File: src/rtl/serial_word_receiver_if.sv
// Serial-receiver bundle: the 1-bit input stream with its framing controls,
// plus the word-side valid/ready handshake and status flags.
//   master : stream producer / word consumer (drives bits, out_ready, clr_overrun)
//   slave  : the receiver (drives out_data, out_valid, busy, overrun)
interface serial_word_receiver_if #(
  parameter int unsigned WIDTH = 4
);
  logic             bit_in;
  logic             bit_valid;
  logic             sof;
  logic             msb_first;
  logic [WIDTH-1:0] out_data;
  logic             out_valid;
  logic             out_ready;
  logic             busy;
  logic             overrun;
  logic             clr_overrun;

  modport master (
    output bit_in, bit_valid, sof, msb_first, out_ready, clr_overrun,
    input  out_data, out_valid, busy, overrun
  );

  modport slave (
    input  bit_in, bit_valid, sof, msb_first, out_ready, clr_overrun,
    output out_data, out_valid, busy, overrun
  );
endinterface

File: src/rtl/serial_word_receiver.sv
// Serial-to-parallel word receiver.
// Reassembles WIDTH-bit words from a 1-bit stream (LSB- or MSB-first, chosen
// on bit 0 of each word), resyncs on sof, and hands completed words to a
// one-entry holding register with a valid/ready handshake. A sticky overrun
// flag records words dropped because the holding register was still full.
// Ports:
//   clk  : system clock, rising edge
//   rst  : asynchronous active-high reset
//   bus  : serial_word_receiver_if.slave
//          in : bit_in, bit_valid, sof, msb_first, out_ready, clr_overrun
//          out: out_data[WIDTH-1:0], out_valid, busy, overrun
module serial_word_receiver #(
  parameter int unsigned WIDTH = 4
) (
  input  logic                  clk,
  input  logic                  rst,
  serial_word_receiver_if.slave bus
);
  localparam int unsigned CW = $clog2(WIDTH);

  typedef enum logic {
    IDLE  = 1'b0,
    SHIFT = 1'b1
  } state_t;

  state_t           state;
  logic [CW-1:0]    count;
  logic [WIDTH-1:0] sr;
  logic             order_q;
  logic [WIDTH-1:0] out_data_q;
  logic             out_valid_q;
  logic             busy_q;
  logic             overrun_q;

  logic             start;
  logic             order_nxt;
  logic [WIDTH-1:0] sr_base;
  logic [WIDTH-1:0] sr_nxt;
  logic             complete;
  logic             hold_free;

  // A new word starts on any accepted bit while idle or flagged by sof; the
  // shift base is cleared so a discarded partial word cannot leak into it.
  // Because WIDTH >= 2, a starting bit can never also be the completing bit,
  // which is what makes sof on a would-be last bit restart instead of finish.
  always_comb begin
    start     = (state == IDLE) || bus.sof;
    order_nxt = start ? bus.msb_first : order_q;
    sr_base   = start ? '0 : sr;
    sr_nxt    = order_nxt ? {sr_base[WIDTH-2:0], bus.bit_in}
                          : {bus.bit_in, sr_base[WIDTH-1:1]};
    complete  = bus.bit_valid && !start && (count == CW'(WIDTH - 1));
    hold_free = !out_valid_q || bus.out_ready;
  end

  always_ff @(posedge clk or posedge rst) begin
    if (rst) begin
      state       <= IDLE;
      count       <= '0;
      sr          <= '0;
      order_q     <= 1'b0;
      out_data_q  <= '0;
      out_valid_q <= 1'b0;
      busy_q      <= 1'b0;
      overrun_q   <= 1'b0;
    end else begin
      if (bus.bit_valid) begin
        order_q <= order_nxt;
        sr      <= sr_nxt;
        if (complete) begin
          state  <= IDLE;
          count  <= '0;
          busy_q <= 1'b0;
        end else begin
          state  <= SHIFT;
          count  <= start ? CW'(1) : count + CW'(1);
          busy_q <= 1'b1;
        end
      end

      if (complete && hold_free) begin
        out_data_q  <= sr_nxt;
        out_valid_q <= 1'b1;
      end else if (out_valid_q && bus.out_ready) begin
        out_valid_q <= 1'b0;
      end

      // A drop in the same cycle as a clear leaves the flag set.
      if (complete && !hold_free) begin
        overrun_q <= 1'b1;
      end else if (bus.clr_overrun) begin
        overrun_q <= 1'b0;
      end
    end
  end

  assign bus.out_data  = out_data_q;
  assign bus.out_valid = out_valid_q;
  assign bus.busy      = busy_q;
  assign bus.overrun   = overrun_q;
endmodule

File: src/flat_wrapper.sv
// flat-port wrapper written by rule: the top's interface ports become plain ports
module serial_word_receiver_flat 
#(
  parameter int unsigned WIDTH = 4
)
  (clk, rst, bus_bit_in, bus_bit_valid, bus_sof, bus_msb_first, bus_out_ready, bus_clr_overrun, bus_out_data, bus_out_valid, bus_busy, bus_overrun);
  serial_word_receiver_if #(.WIDTH(WIDTH)) bus_i ();
  input  logic clk;
  input  logic rst;
  input wire logic [$bits(bus_i.bit_in)-1:0] bus_bit_in;
  input wire logic [$bits(bus_i.bit_valid)-1:0] bus_bit_valid;
  input wire logic [$bits(bus_i.sof)-1:0] bus_sof;
  input wire logic [$bits(bus_i.msb_first)-1:0] bus_msb_first;
  input wire logic [$bits(bus_i.out_ready)-1:0] bus_out_ready;
  input wire logic [$bits(bus_i.clr_overrun)-1:0] bus_clr_overrun;
  output wire logic [$bits(bus_i.out_data)-1:0] bus_out_data;
  output wire logic [$bits(bus_i.out_valid)-1:0] bus_out_valid;
  output wire logic [$bits(bus_i.busy)-1:0] bus_busy;
  output wire logic [$bits(bus_i.overrun)-1:0] bus_overrun;
  assign bus_i.bit_in = bus_bit_in;
  assign bus_i.bit_valid = bus_bit_valid;
  assign bus_i.sof = bus_sof;
  assign bus_i.msb_first = bus_msb_first;
  assign bus_i.out_ready = bus_out_ready;
  assign bus_i.clr_overrun = bus_clr_overrun;
  assign bus_out_data = bus_i.out_data;
  assign bus_out_valid = bus_i.out_valid;
  assign bus_busy = bus_i.busy;
  assign bus_overrun = bus_i.overrun;
  serial_word_receiver #(.WIDTH(WIDTH)) u_core (.clk(clk), .rst(rst), .bus(bus_i));
endmodule
File: config.mk
export PLATFORM = asap7
export DESIGN_NAME = serial_word_receiver_flat
export DESIGN_NICKNAME = d
export VERILOG_FILES = /design/src/rtl/serial_word_receiver_if.sv /design/src/rtl/serial_word_receiver.sv /design/src/flat_wrapper.sv
export SDC_FILE = /design/constraint.sdc
export NUM_CORES = 1
export LEC_CHECK = 0
export BUFFER_PORTS_ARGS = -buffer_cell BUFx2_ASAP7_75t_R
export CAP_MARGIN = 20
export CORE_UTILIZATION = 23
export CORNER = TC
export CTS_BUF_LIST = BUFx8_ASAP7_75t_R BUFx16f_ASAP7_75t_R
export CTS_CLUSTER_SIZE = 8
export DETAILED_ROUTE_END_ITERATION = 8
export GPL_TIMING_DRIVEN = 0
export PLACE_DENSITY = 0.54
export REMOVE_ABC_BUFFERS = 1
export SETUP_SLACK_MARGIN = 50.0
export SLEW_MARGIN = 20
export SYNTH_ARGS = -nofsm -noshare
export SYNTH_HDL_FRONTEND = slang
export SYNTH_SLANG_ARGS = --single-unit
File: constraint.sdc
# times in ps, capacitances in fF
create_clock -name clk -period 260 [get_ports clk]
set_input_delay 13 -clock clk [delete_from_list [all_inputs] [get_ports clk]]
set_output_delay 13 -clock clk [all_outputs]
set_load 5 [all_outputs]
File: asap7_excerpts/config.mk
# Some lines of asap7/config.mk
# The design's config.mk overrides what is set with ?=.
export DONT_USE_CELLS          = *x1p*_ASAP7* *xp*_ASAP7*
export DONT_USE_CELLS          += SDF* ICG*
export MIN_ROUTING_LAYER       ?= M2
export MIN_CLK_ROUTING_LAYER   ?= M4
export MAX_ROUTING_LAYER       ?= M7
File: asap7_excerpts/tech.lef
# Some lines of asap7/lef/asap7_tech_1x_201209.lef
LAYER M1
  TYPE ROUTING ;
  DIRECTION VERTICAL ;
  PITCH 0.036 ;
  WIDTH 0.018 ;
END M1
LAYER M2
  TYPE ROUTING ;
  DIRECTION HORIZONTAL ;
  WIDTH 0.018 ;
  PITCH 0.045 0.036 ;
END M2
LAYER M3
  TYPE ROUTING ;
  DIRECTION VERTICAL ;
  PITCH 0.036 ;
  WIDTH 0.018 ;
END M3
LAYER M4
  TYPE ROUTING ;
  DIRECTION HORIZONTAL ;
  PITCH 0.048 ;
  WIDTH 0.024 ;
END M4
LAYER M5
  TYPE ROUTING ;
  DIRECTION VERTICAL ;
  PITCH 0.048 ;
  WIDTH 0.024 ;
END M5
LAYER M6
  TYPE ROUTING ;
  DIRECTION HORIZONTAL ;
  PITCH 0.064 ;
  WIDTH 0.032 ;
END M6
LAYER M7
  TYPE ROUTING ;
  DIRECTION VERTICAL ;
  PITCH 0.064 ;
  WIDTH 0.032 ;
  TYPE ROUTING ;
  DIRECTION VERTICAL ;
END M7
# Some lines of asap7/lef/asap7sc7p5t_28_R_1x_220121a.lef
SITE asap7sc7p5t
  CLASS CORE ;
  SIZE 0.054 BY 0.270 ;
END asap7sc7p5t
File: asap7_excerpts/setRC.tcl
# Some lines of asap7/setRC.tcl
# kohm/um and fF/um, for estimates until the routed wires are extracted.
set_layer_rc -layer M2 -resistance 4.62311E-02 -capacitance 1.84542E-01
set_layer_rc -layer M3 -resistance 3.63251E-02 -capacitance 1.53955E-01
set_layer_rc -layer M4 -resistance 2.03083E-02 -capacitance 1.89434E-01
set_layer_rc -layer M5 -resistance 1.93005E-02 -capacitance 1.71593E-01
set_layer_rc -layer M6 -resistance 1.18619E-02 -capacitance 1.76146E-01
set_layer_rc -layer M7 -resistance 1.25311E-02 -capacitance 1.47030E-01
set_wire_rc -signal -resistance 3.23151E-02 -capacitance 1.73323E-01
set_wire_rc -clock -resistance 5.13971E-02 -capacitance 1.44549E-01
File: asap7_excerpts/cells.lib
/* Parts of the Liberty data used for synthesis and timing (excerpt, values as in the source).
   Cells: for some kinds of gate, the type with the most instances after synthesis of the first run.
   It also covers part of the worst setup path after synthesis of the first run. Some of that path's
   arcs have their delay table, in full. All files have the units and conditions of the first.
   Everything else is left out. */
/* asap7/lib/NLDM/asap7sc7p5t_INVBUF_RVT_TT_nldm_220122.lib.gz */
library (asap7sc7p5t_INVBUF_RVT_TT_nldm_211120) {
  delay_model : table_lookup;
  capacitive_load_unit (1,ff);
  leakage_power_unit : "1pW";
  time_unit : "1ps";
  voltage_unit : "1V";
  input_threshold_pct_fall : 50;
  input_threshold_pct_rise : 50;
  nom_temperature : 25;
  nom_voltage : 0.7;
  output_threshold_pct_fall : 50;
  output_threshold_pct_rise : 50;
  slew_lower_threshold_pct_fall : 10;
  slew_lower_threshold_pct_rise : 10;
  slew_upper_threshold_pct_fall : 90;
  slew_upper_threshold_pct_rise : 90;
  operating_conditions (PVT_0P7V_25C) {
    process : 1;
    temperature : 25;
    voltage : 0.7;
  }
  cell (INVx1_ASAP7_75t_R) {
    area : 0.04374;
    leakage_power () {
      value : 51.1588;
    }
    pin (Y) {
      direction : output;
      function : "!A";
      max_capacitance : 46.08;
    }
    pin (A) {
      direction : input;
      capacitance : 0.619928;
    }
  }
}
/* asap7/lib/NLDM/asap7sc7p5t_SEQ_RVT_TT_nldm_220123.lib */
library (asap7sc7p5t_SEQ_RVT_TT_nldm_220123) {
  lu_table_template (delay_template_7x7) {
    variable_1 : input_net_transition;
    variable_2 : total_output_net_capacitance;
  }
  cell (DFFASRHQNx1_ASAP7_75t_R) {
    area : 0.37908;
    leakage_power () {
      value : 288.555;
    }
    pin (QN) {
      direction : output;
      function : "IQN";
      max_capacitance : 46.08;
      timing () {
        related_pin : "CLK";
        timing_sense : non_unate;
        timing_type : rising_edge;
        cell_fall (delay_template_7x7) {
          index_1 ("5, 10, 20, 40, 80, 160, 320");
          index_2 ("0.72, 1.44, 2.88, 5.76, 11.52, 23.04, 46.08");
          values ( \
            "52.3163, 58.133, 67.2161, 80.6453, 102.26, 141.037, 216.121", \
            "54.0278, 59.8579, 68.9454, 82.3745, 103.994, 142.767, 217.848", \
            "57.3852, 63.2169, 72.3062, 85.7377, 107.359, 146.133, 221.215", \
            "63.0432, 68.8819, 77.9739, 91.4094, 113.046, 151.79, 226.828", \
            "71.2421, 77.1001, 86.1947, 99.6339, 121.274, 160.028, 235.072", \
            "82.509, 88.3227, 97.4044, 110.844, 132.466, 171.227, 246.26", \
            "97.6352, 103.419, 112.47, 125.896, 147.549, 186.348, 261.403" \
          );
        }
      }
    }
    pin (CLK) {
      direction : input;
      capacitance : 0.462899;
    }
    pin (D) {
      direction : input;
      capacitance : 0.561679;
    }
    pin (RESETN) {
      direction : input;
      capacitance : 0.73979;
    }
    pin (SETN) {
      direction : input;
      capacitance : 1.07945;
    }
    ff (IQN,IQNN) {
      clear : "!SETN";
      clocked_on : "CLK";
      next_state : "!D";
      preset : "!RESETN";
    }
  }
}
/* asap7/lib/NLDM/asap7sc7p5t_SIMPLE_RVT_TT_nldm_211120.lib.gz */
library (asap7sc7p5t_SIMPLE_RVT_TT_nldm_211120) {
  lu_table_template (delay_template_7x7_x1) {
    variable_1 : input_net_transition;
    variable_2 : total_output_net_capacitance;
  }
  cell (AND2x2_ASAP7_75t_R) {
    area : 0.08748;
    leakage_power () {
      value : 149.786;
    }
    pin (Y) {
      direction : output;
      function : "(A * B)";
      max_capacitance : 92.16;
    }
    pin (A) {
      direction : input;
      capacitance : 0.483326;
    }
    pin (B) {
      direction : input;
      capacitance : 0.526322;
    }
  }
  cell (NOR2x1_ASAP7_75t_R) {
    area : 0.08748;
    leakage_power () {
      value : 82.0628;
    }
    pin (Y) {
      direction : output;
      function : "(!A * !B)";
      max_capacitance : 46.08;
    }
    pin (A) {
      direction : input;
      capacitance : 1.00136;
    }
    pin (B) {
      direction : input;
      capacitance : 1.01718;
    }
  }
  cell (OR5x1_ASAP7_75t_R) {
    area : 0.11664;
    pin (Y) {
      direction : output;
      function : "(A) + (B) + (C) + (D) + (E)";
      max_capacitance : 46.08;
      timing () {
        related_pin : "D";
        timing_sense : positive_unate;
        timing_type : combinational;
        cell_fall (delay_template_7x7_x1) {
          index_1 ("5, 10, 20, 40, 80, 160, 320");
          index_2 ("0.72, 1.44, 2.88, 5.76, 11.52, 23.04, 46.08");
          values ( \
            "44.6908, 49.2115, 56.4954, 68.3549, 88.8618, 127.063, 201.907", \
            "45.8259, 50.3696, 57.6235, 69.4994, 90.048, 128.197, 203.048", \
            "47.8468, 52.3726, 59.6515, 71.5095, 92.0576, 130.219, 205.047", \
            "51.3961, 55.9351, 63.1926, 75.0521, 95.6129, 133.757, 208.621", \
            "56.8545, 61.5112, 68.937, 80.9289, 101.544, 139.736, 214.59", \
            "64.6444, 69.4907, 77.1637, 89.4684, 110.467, 149.096, 224.027", \
            "76.0607, 81.3462, 89.5397, 102.439, 123.923, 162.694, 238.036" \
          );
        }
      }
    }
    pin (A) {
      direction : input;
      capacitance : 0.516661;
    }
    pin (B) {
      direction : input;
      capacitance : 0.469667;
    }
    pin (C) {
      direction : input;
      capacitance : 0.468006;
    }
    pin (D) {
      direction : input;
      capacitance : 0.468636;
    }
    pin (E) {
      direction : input;
      capacitance : 0.505944;
    }
  }
}
Word level (Yosys, flattened, before mapping)
Index checks and enable logic that the tools add are counted.
Widths: inputs -> output; s select.
{"block": "word_totals", "out_inout_bits": 7, "input_bits": 8, "wordCells": 32, "reg_bits": 14}
{"block": "classes", "n_reduce_logical": 12, "addsub": 1, "eq_ne": 1, "n_mux": 10, "bitwise": 1}
{"op": "$mux 4", "n": 2}
{"op": "$mux 1", "n": 6}
{"op": "$logic_and 1x1->1", "n": 5}
{"op": "$mux 2", "n": 2}
{"op": "$reduce_bool 2->1", "n": 2}
{"op": "$logic_not 1->1", "n": 3}
{"op": "$add 2x1->2 const B", "n": 1}
{"op": "$eq 2x2->1 const B", "n": 1}
{"op": "$logic_or 1x1->1", "n": 2}
{"op": "$not 1->1", "n": 1}

Depth between registers and ports, before layout
Gate-level depths: netlist of the first run.
{"block": "depth", "depth_word": 7, "ltp_mapped": 5}

Worst setup path after synthesis of the first run
No wires, ideal clock.
{"block": "synth_path", "path_type": "register -> register", "start": "reg u_core.bus.busy (netlist name)", "end": "reg u_core.out_data_q[3], in the netlist u_core.bus.out_data[3]", "required_time_ps": 238.1, "stages_incl_launch_ff": 5, "t_arrival_ps": 193.9, "synth_period_minus_slack_ps": 215.7, "setup_ps": 21.9, "slack_ps": 44.3, "cell_sequence": "DFFASRHQNx1 OR2x6 OR5x1 AND2x2 AOI21x1"}
{"element": "end signal, assigned", "line_no": "serial_word_receiver.sv:82", "text": "out_data_q <= sr_nxt;"}
{"element": "end, declared", "line_no": "serial_word_receiver.sv:30", "text": "logic [WIDTH-1:0] out_data_q;"}

The excerpt's cells in the synthesized netlist of the first run
{"cell": "DFFASRHQNx1", "n": 14, "total_area_um2": 5.307}
{"cell": "INVx1", "n": 13, "total_area_um2": 0.569}
{"cell": "NOR2x1", "n": 6, "total_area_um2": 0.525}
{"cell": "AND2x2", "n": 5, "total_area_um2": 0.437}
{"cell": "OR5x1", "n": 1, "total_area_um2": 0.117}
{"cell": "types not in the excerpt (16)", "n": 37, "total_area_um2": 3.674}
{"cell": "all cells", "n": 76, "total_area_um2": 10.629}

Worst setup path after synthesis of the first run, arc by arc
No wires, ideal clock.
{"block": "synth_path_start", "path_type": "register -> register", "launch_clock_arrival_ps": 0.0}
{"cell": "DFFASRHQNx1", "arc": "CLK -> QN", "edge_in_out": "rise -> fall", "input_slew_ps": 0.0, "fanout": 3, "load_fF": 2.64, "cell_delay_ps": 64.0}
{"cell": "OR2x6", "arc": "A -> Y", "edge_in_out": "fall -> fall", "input_slew_ps": 36.4, "fanout": 7, "load_fF": 3.69, "cell_delay_ps": 35.8}
{"cell": "OR5x1", "arc": "D -> Y", "edge_in_out": "fall -> fall", "input_slew_ps": 12.7, "fanout": 4, "load_fF": 2.54, "cell_delay_ps": 56.5}
{"cell": "AND2x2", "arc": "B -> Y", "edge_in_out": "fall -> fall", "input_slew_ps": 29.3, "fanout": 1, "load_fF": 1.13, "cell_delay_ps": 26.7}
{"cell": "AOI21x1", "arc": "B -> Y", "edge_in_out": "fall -> rise", "input_slew_ps": 9.4, "fanout": 1, "load_fF": 0.56, "cell_delay_ps": 10.9}
{"block": "synth_path_end", "t_arrival_ps": 193.9, "required_time_ps": 238.1, "slack_ps": 44.3}

==> results_dict.tcl, run 1 <==
set metrics [dict create \
    ys.flop_type "DFFASRHQNx1" \
    switching_share_pct 34.8 \
    die_area_sq_um 77.4 \
    final_util_pct 33.6 \
    clk_latency_ps 43 \
    core_sq_um 43.7 \
    p_leak_uw 0.00983 \
    p_seq_share_pct 37.4 \
    design_area_sq_um 14.7 \
    gr-usage-m2_pct 7.57 \
    required_ps 286 \
    setup.worst_path.end_class "flop" \
    crit_buf_inv 1 \
    placed_area_sq_um 13.5 \
    m4_usage_pct 1.34 \
    synth_seq_cells 14 \
    cts-root-buf "BUFx8" \
    wl_m2_um 84 \
    io_buffers 14 \
    power_frac_comb_pct 39.2 \
    clock.fmax_mhz 4860 \
    n_antenna_cell 0 \
    yosysSeqAreaShare_pct 49.9 \
    rows 24 \
    worst_pin_slew_ps 121 \
    route.m4.wl_um 11 \
    dr.pass1.iters 2 \
    wl_per_cell_um 1.20 \
    synth.most_common_cell "DFFASRHQNx1" \
    outcome "finished, final reports clean" \
    hold_viol 0 \
    cp_slowest_stage_delay_ps 63 \
    tns_ps 0 \
    grt_pass1_wl_um 330 \
    dr_total_vias 767 \
    vias_per_cell 4.79 \
    yosysWarnings 1 \
    grt_max_degree 15 \
    gr-total-overflow 0 \
    slowest_stage "DFFASRHQNx1" \
    area_delta_synth_final_pct 38.3 \
    power_report.internal_total_uw 167 \
    clk_pin_slew_ps 12 \
    grt.total_usage_pct 3.36 \
    synth.largest_area_cell "DFFASRHQNx1" \
    dpl.hpwl_um 146 \
    top_level_ports 15 \
    cts_buffers 3 \
    cp_top_family "simple AND/OR/NAND/NOR gates" \
    syn_area_per_cell_sq_um 0.140 \
    power_density_mw_per_mm2 17400 \
    initial_utilization_pct 24.3 \
    clockPowerShare_pct 23.3 \
    yosys.area.top_type_share_pct 49.9 \
    synth_cell_types 21 \
    route.m3.wl_um 90 \
    synth_common_cells "DFFASRHQNx1, INVx1, NOR2x1" \
    grt_pass1_vias 740 \
    ant_nets 0 \
    routed_wirelength_um 192 \
    criticalPathCategory "flop to flop" \
    crit_fanout 3 \
    period_needed_ps 206 \
    cap_violations 0 \
    reg2reg_from "u_core.bus.busy$_DFFE_PP0P_" \
    use_m3_pct 6.22 \
    min_from "bus_out_ready" \
    r2r_setup_slack_ps 54 \
    period_share_pct 79.2 \
    die_w_um 8.80 \
    finalNetCount 122 \
    gp_congestion 0.478 \
    cp_cell_sequence "BUFx3, NOR2x2, AND4x1, AND2x2, AO21x2" \
    clock-sinks 14 \
    cp-startpoint "u_core.bus.busy$_DFFE_PP0P_" \
    rsz0062_at_grt "yes" \
    cp-start-kind "flop" \
    grt_most_used_layer "M2" \
    drt_iter0_markers 5 \
    maxSlewViolCount 0 \
    finClkSkew_ps 1.18 \
    fill_cells 222 \
    p_sw_uw 89.2 \
    synthTopCellsByArea "DFFASRHQNx1, INVx1, NOR2x1" \
    cts_tree "done" \
    async_flop_share_pct 100 \
    clockBufferDepth 2 \
    setup_viol 0 \
    vdd_drop_max_v 0.00245 \
    hp-class "input port to flop" \
    slew_headroom_pct 62.3 \
    htreeDepth 1 \
    drive_gt1_share_pct 41.1 \
    drc_errors 0 \
    synthesis.area_sq_um 10.6 \
    syn_inst 76 \
    die_h_um 8.80 \
    cp.arrival_ps 232 \
]
-- final cells by class --
type                    instances  area, sq um  area share, %
flip-flops and latches         14         5.31           36.1
multi-input cells              45         4.56           31.1
repair buffers                 22         1.66           11.3
well taps                      48         1.40           9.52
inverters                      14        0.627           4.27
tie cells                      14        0.612           4.17
clock buffers                   3        0.525           3.57
-- metal layers --
layer	up-vias	part of all wire, %
M1	304	-
M2	427	44
M3	26	47
M4	10	5.7
M5	0	2.6
M6	0	0
M7	-	0
-- path summary, 6_finish.rpt --
| path | depth (start not counted) | endpoint |
|---|---|---|
| worst max-delay path | 5 | u_core.bus.out_data[1]$_DFFE_PP0P_ |
| max in group asynchronous | 3 | u_core.sr[2]$_DFFE_PP0P_ |
| worst max register to register | 5 | u_core.bus.out_data[1]$_DFFE_PP0P_ |
| worst min register to register | 1 | u_core.bus.overrun$_DFFE_PP0P_ |
| worst min-delay path | 3 | u_core.bus.overrun$_DFFE_PP0P_ |
| min in group asynchronous | 3 | u_core.bus.out_valid$_DFFE_PP0P_ |
-- sequential cells by signal, indices dropped and copies added, names as in the netlist --
name,count
u_core.bus.out_data,4
u_core.sr,4
u_core.bus.busy,1
u_core.order_q,1
u_core.bus.out_valid,1
u_core.bus.overrun,1
u_core.count,2
-- per-stage QoR --
stage                     setup WS, ps  cells  power [uW]  hold WS [ps]
after floorplan                   44.3     87         171          7.73
after global placement            35.2    149         192          24.7
after detailed placement          33.3    149         192          25.2
after CTS                         51.1    157         255         0.818
after global routing              47.5    160         265          3.46
final                             54.2    160         256          1.27
-- repair_timing --
item                                   in CTS  in global routing
hold buffers                                4                  0
setup buffers                               1                  3
setup endpoints to repair                   3                  3
gates resized for setup                     1                  0
endpoints found under the hold margin      16                  0
pin swaps                                   2                  1
-- kinds of logic after synthesis --
| kind of cell | Yosys count | synth area share [%] |
|---|---|---|
| other cells | 1 | 0.412 |
| compound gates | 19 | 19.6 |
| simple gates | 26 | 22.8 |
| buf+inv | 16 | 7.27 |
| flops | 14 | 49.9 |
-- cell usage in the layout, fill, tap and decap left out, types with 2 or more instances in the layout --
| cell type | netlist | layout |
|---|---|---|
| AND2x2 | 5 | 5 |
| AND4x1 | 2 | 2 |
| AO21x1 | 4 | 4 |
| AO21x2 | 2 | 2 |
| AOI21x1 | 4 | 4 |
| BUFx2 | 2 | 18 |
| BUFx3 | 0 | 4 |
| BUFx8 | 0 | 3 |
| DFFASRHQNx1 | 14 | 14 |
| INVx1 | 13 | 13 |
| NAND2x1 | 4 | 4 |
| NOR2x1 | 6 | 5 |
| OA211x2 | 4 | 4 |
| OA21x2 | 3 | 3 |
| OR2x2 | 4 | 4 |
| OR3x1 | 2 | 2 |
| TIEHIx1 | 1 | 14 |
-- worst reg2reg max path, stage by stage (launching register included) --
cell	delay, ps
DFFASRHQNx1	63
BUFx3	28
NOR2x2	13
AND4x1	38
AND2x2	27
AO21x2	21
-- power groups by stage --
stage	logic (uW)	clock network, uW	registers (uW)
floorplan	75.1	0	95.6
global placement	94.4	0	97.5
detailed placement	94.8	0	97.7
CTS	98.9	60.4	96.1
global route	106	62.1	97.5
finish	100	59.8	95.8
Note: power is estimated with default switching activity, not from simulation.
==> run 2: changes to the inputs <==
Settings changed: ABC_AREA from default to 1, PLACE_DENSITY 0.54 to 0.53.
Clock period 260 ps to 190 ps, I/O delays scaled along.
==> results_dict.tcl, run 2 <==
set metrics [dict create \
    required_ps 215 \
    synth.most_common_cell "INVx1" \
    synth.largest_area_cell "DFFASRHQNx1" \
    r2r_setup_slack_ps -10 \
    violations "negative setup slack" \
    hp-class "input port to flop" \
    fin_cells 179 \
    synthTopCellsByArea "DFFASRHQNx1, AOI21x1, OAI21x1" \
    design_area_sq_um 16.9 \
    cap_violations 0 \
    cp.arrival_ps 225 \
    period_share_pct 105 \
    period_needed_ps 200 \
    route.m4.wl_um 15 \
    placed_area_sq_um 14.6 \
    whs_path_depth 2 \
    yosysSeqAreaShare_pct 45.7 \
    grt_max_degree 15 \
    drt_iter0_markers 17 \
    n_antenna_cell 0 \
    p_leak_uw 0.0118 \
    die_w_um 9.11 \
    cp_top_family "simple AND/OR/NAND/NOR gates" \
    setup_viol 7 \
    clockBufferDepth 2 \
    reg2reg_depth 6 \
    final_common_cell "BUFx3" \
    timing.hold.ws_ps 3.39 \
    crit_buf_inv 1 \
    clk_pin_slew_ps 13 \
    vias_per_cell 4.36 \
    slew_headroom_pct 61.8 \
    top_level_ports 15 \
    ys.flop_type "DFFASRHQNx1" \
    cts-root-buf "BUFx8" \
    route.m3.wl_um 104 \
    async_flop_share_pct 100 \
    dr_total_vias 780 \
    synth_common_cells "INVx1, DFFASRHQNx1, NOR2x1" \
    clock.fmax_mhz 5000 \
    die_area_sq_um 82.9 \
    cts_buffers 3 \
    clock-sinks 14 \
    synth_cell_types 20 \
    maxSlewViolCount 0 \
    finalNetCount 136 \
    io_buffers 14 \
    rows 26 \
    outcome "complete, but fails checks" \
    area_delta_synth_final_pct 45.5 \
    setup.worst_path.end_class "flop" \
    yosys.area.top_type_share_pct 45.7 \
    initial_utilization_pct 23.4 \
    grt_pass1_vias 829 \
    slowest_stage "DFFASRHQNx1" \
    grt_pass1_wl_um 345 \
    r2r_end "u_core.bus.out_data[3]$_DFFE_PP0P_" \
    htreeDepth 1 \
    yosysWarnings 1 \
    gr-total-overflow 0 \
    reg2reg_from "u_core.bus.busy$_DFFE_PP0P_" \
    synthesis.area_sq_um 11.6 \
    vdd_drop_max_v 0.00447 \
    wl_m2_um 76 \
    clk_latency_ps 43 \
    routed_wirelength_um 199 \
    min_from "bus_bit_valid" \
    cts_tree "done" \
    power_density_mw_per_mm2 23600 \
    setup_ws_ps -10.1 \
    cp-start-kind "flop" \
    ant_nets 0 \
    drc_errors 0 \
    rsz0062_at_grt "yes" \
    cp_slowest_stage_delay_ps 71 \
    synth_seq_cells 14 \
    hold_viol 0 \
    dpl.hpwl_um 159 \
    dp.cells 160 \
    die_h_um 9.11 \
    core_sq_um 49.7 \
    drive_gt1_share_pct 38.6 \
    crit_fanout 5 \
    syn_area_per_cell_sq_um 0.142 \
    criticalPathCategory "flop to flop" \
    wl_per_cell_um 1.11 \
    finClkSkew_ps 1.08 \
    grt.total_usage_pct 3.33 \
    dr.pass1.iters 2 \
    whs_endpoint "u_core.sr[2]$_DFFE_PP0P_" \
    layout_common_cells "BUFx3, INVx1, DFFASRHQNx1, TIEHIx1, BUFx2" \
    syn_inst 82 \
    worst_pin_slew_ps 122 \
    cp_cell_sequence "NOR2x2, NAND2x2, NOR2x2, NAND2x2, INVx3, AOI21x1" \
    gp_congestion 0.485 \
]
## run 2: worst max path at each step
stage	start	endpoint	slack, ps	depth (start not counted)
final	u_core.bus.busy$_DFFE_PP0P_	u_core.bus.out_data[3]$_DFFE_PP0P_	-10	6
after global routing	u_core.bus.busy$_DFFE_PP0P_	u_core.sr[3]$_DFFE_PP0P_	-17	6
after CTS	u_core.bus.busy$_DFFE_PP0P_	u_core.bus.out_data[3]$_DFFE_PP0P_	-12	6
after detailed placement	u_core.bus.busy$_DFFE_PP0P_	u_core.bus.out_data[0]$_DFFE_PP0P_	-40	4
after global placement	u_core.bus.busy$_DFFE_PP0P_	u_core.bus.out_data[0]$_DFFE_PP0P_	-40	4
after floorplan	u_core.bus.busy$_DFFE_PP0P_	u_core.bus.out_data[0]$_DFFE_PP0P_	-21	4
## run 2: per-stage QoR
stage / setup WS [ps] / util, % / power [uW] / setup TNS (ps)
finish: -10.1 / 34.1 / 398 / -36.0
global route: -17.2 / 34.1 / 412 / -91.6
CTS: -12.2 / 33.9 / 398 / -47.3
detailed placement: -40.5 / 29.4 / 260 / -263
global placement: -40.0 / 29.4 / 258 / -255
floorplan: -21.3 / - / 231 / -114
## run 2: cells by family (layout without fill, tap and decap cells)
family / count (synthesis) / after routing / synth area share, %
other: 1 / 14 / 0.376
XOR/XNOR: 1 / 1 / 1.38
buffers and inverters: 19 / 51 / 8.78
AND/OR/NAND/NOR: 25 / 25 / 22.6
AO/OA/AOI/OAI: 22 / 22 / 21.2
flip-flops: 14 / 14 / 45.7
## run 2: timing repair
action                                 CTS  global route
setup buffers                           10             1
pin swaps                               10             4
setup endpoints to repair               21            21
endpoints found under the hold margin   17             0
gates cloned                             0             0
resized for setup                       11             1
hold buffers                             4             0
## run 2: final cells by class
cell class              count  area, sq um
flip-flops and latches     14         5.31
clock buffers               4        0.700
inverters                  18        0.904
well taps                  52         1.52
tie cells                  14        0.612
multi-input cells          48         5.38
fillers                   261         32.7
repair buffers             29         2.49
## run 2: metal layers
| layer | global-route usage, % | vias to the layer above | part of all wire [%] |
|---|---|---|---|
| M1 | - | 326 | - |
| M6 | 0 | 0 | 0 |
| M5 | 0.967 | 0 | 1.5 |
| M4 | 1.44 | 8 | 7.5 |
| M3 | 6.67 | 22 | 52 |
| M7 | 0 | - | 0 |
| M2 | 7.09 | 424 | 38 |
## run 2: report_power, final
group	switching (uW)	internal, uW
clock network	29.8	71.0
registers	11.3	105
logic	102	79.7
total	143	255
## run 2: worst register-to-register path, stage delays in order, from the launching register on
cell and delay, ps:
DFFASRHQNx1 71, NOR2x2 30, NAND2x2 22, NOR2x2 17, NAND2x2 22, INVx3 10
AOI21x1 11
==> run 3: changes to the inputs <==
Settings changed: SETUP_SLACK_MARGIN 50.0 to default.
==> results_dict.tcl, run 3 (synthesis gave the netlist of run 2 again) <==
set metrics [dict create \
    criticalPathCategory "flop to flop" \
    clk_pin_slew_ps 13 \
    finClkSkew_ps 1.30 \
    cts_buffers 3 \
    final_common_cell "BUFx2" \
    vias_per_cell 4.42 \
    violations "negative setup slack" \
    drt_iter0_markers 15 \
    maxUsedRoutingLayer "M5" \
    rsz0062_at_grt "yes" \
    routed_wirelength_um 197 \
    dr_total_vias 764 \
    dpl.hpwl_um 159 \
    layout_common_cells "BUFx2, INVx1, DFFASRHQNx1, TIEHIx1, NOR2x1" \
    wl_m2_um 74 \
    clk_latency_ps 43 \
    io_buffers 14 \
    clock.fmax_mhz 4990 \
    n_antenna_cell 0 \
    crit_end "u_core.bus.out_data[3]$_DFFE_PP0P_" \
    grt_pass1_wl_um 341 \
    core_sq_um 49.7 \
    fill_cells 260 \
    cts-root-buf "BUFx8" \
    clockBufferDepth 2 \
    required_ps 215 \
    dp.cells 160 \
    crit_buf_inv 1 \
    whs_path_depth 2 \
    maxSlewViolCount 0 \
    drive_gt1_share_pct 34.7 \
    placed_area_sq_um 14.6 \
    setup_ws_ps -10.3 \
    htreeDepth 1 \
    cp-startpoint "u_core.bus.busy$_DFFE_PP0P_" \
    dr.pass1.iters 2 \
    cap_violations 0 \
    place_worst_setup_slack_ps -40.5 \
    cts_tree "done" \
    ant_nets 0 \
    r2r_setup_slack_ps -10 \
    initial_utilization_pct 23.4 \
    cp-start-kind "flop" \
    fin_cells 173 \
    path_depth 6 \
    top_level_ports 15 \
    die_area_sq_um 82.9 \
    reg2reg_depth 6 \
    die_h_um 9.11 \
    grt_max_degree 15 \
    area_delta_synth_final_pct 39.5 \
    hold_viol 0 \
    r2r_end "u_core.bus.out_data[3]$_DFFE_PP0P_" \
    crit_fanout 5 \
    power.total_uw 371 \
    setup.worst_path.end_class "flop" \
    route.m4.wl_um 17 \
    finalNetCount 130 \
    die_w_um 9.11 \
    cp_cell_sequence "NOR2x2, NAND2x2, NOR2x2, NAND2x2, INVx3, AOI21x1" \
    grt_pass1_vias 802 \
    vdd_drop_max_v 0.00427 \
    period_share_pct 105 \
    design_area_sq_um 16.2 \
    slowest_stage "DFFASRHQNx1" \
    setup_viol 7 \
    period_needed_ps 200 \
    grt.total_usage_pct 3.30 \
    route.m3.wl_um 101 \
    cp_slowest_stage_delay_ps 71 \
    drc_errors 0 \
    rows 26 \
    reg2reg_from "u_core.bus.busy$_DFFE_PP0P_" \
    power_density_mw_per_mm2 22900 \
    cp_top_family "simple AND/OR/NAND/NOR gates" \
    hp-class "input port to flop" \
    wl_per_cell_um 1.14 \
    slew_headroom_pct 61.9 \
    gr-total-overflow 0 \
    p_leak_uw 0.0104 \
    worst_pin_slew_ps 122 \
    cp.arrival_ps 225 \
    gp_congestion 0.485 \
    tns_ps -34.4 \
    outcome "complete, but fails checks" \
    clock-sinks 14 \
]
[run 3: final cells by class]
class / instances / area, sq um / area share, %
Clock buffer: 4 / 0.700 / 4.32
Inverter: 18 / 0.889 / 5.49
Multi-Input combinational cell: 48 / 5.38 / 33.2
Sequential cell: 14 / 5.31 / 32.7
Tap cell: 52 / 1.52 / 9.35
Tie cell: 14 / 0.612 / 3.78
Timing Repair Buffer: 23 / 1.81 / 11.2
[run 3: where the power goes]
group | switching [uW] | internal [uW]
logic | 97.4 | 57.5
clock network | 29.9 | 71.0
registers | 10.7 | 105
[run 3: worst min-delay path by stage]
stage	end	from	slack [ps]
after detailed placement	u_core.bus.overrun$_DFFE_PP0P_	bus_clr_overrun	23
after CTS	u_core.sr[1]$_DFFE_PP0P_	bus_bit_valid	3
after floorplan	u_core.bus.overrun$_DFFE_PP0P_	bus_clr_overrun	5
after global placement	u_core.bus.overrun$_DFFE_PP0P_	bus_clr_overrun	23
after global routing	u_core.sr[0]$_DFFE_PP0P_	bus_bit_valid	4
final	u_core.sr[2]$_DFFE_PP0P_	bus_bit_valid	3
[run 3: metrics by stage]
stage | hold WS, ps | util (%)
global placement | 22.5 | 29.4
CTS | 3.39 | 32.6
floorplan | 5.19 | -
detailed placement | 22.6 | 29.4
global route | 4.08 | 32.6
finish | 3.12 | 32.6
[run 3: what timing repair did]
action | 4_1_cts | 5_1_grt
hold buffers | 4 | 0
resized for setup | 1 | 1
cloned | 0 | 0
endpoints found under the setup margin | 10 | 9
pin swaps | 8 | 2
endpoints found under the hold margin | 17 | 0
setup buffers | 5 | 0
[run 3: metal layers]
metal	global-route usage, %	up-vias
M6	0	0
M4	1.44	8
M5	0.967	0
M7	0	-
M3	6.51	26
M2	7.14	416
M1	-	314
[run 3: worst register-to-register path: cells and delay by family (launching register included)]
| family | cells | stage delay (ps) |
|---|---|---|
| compound gates | 1 | 11 |
| buf+inv | 1 | 10 |
| flops | 1 | 71 |
| simple gates | 4 | 91 |
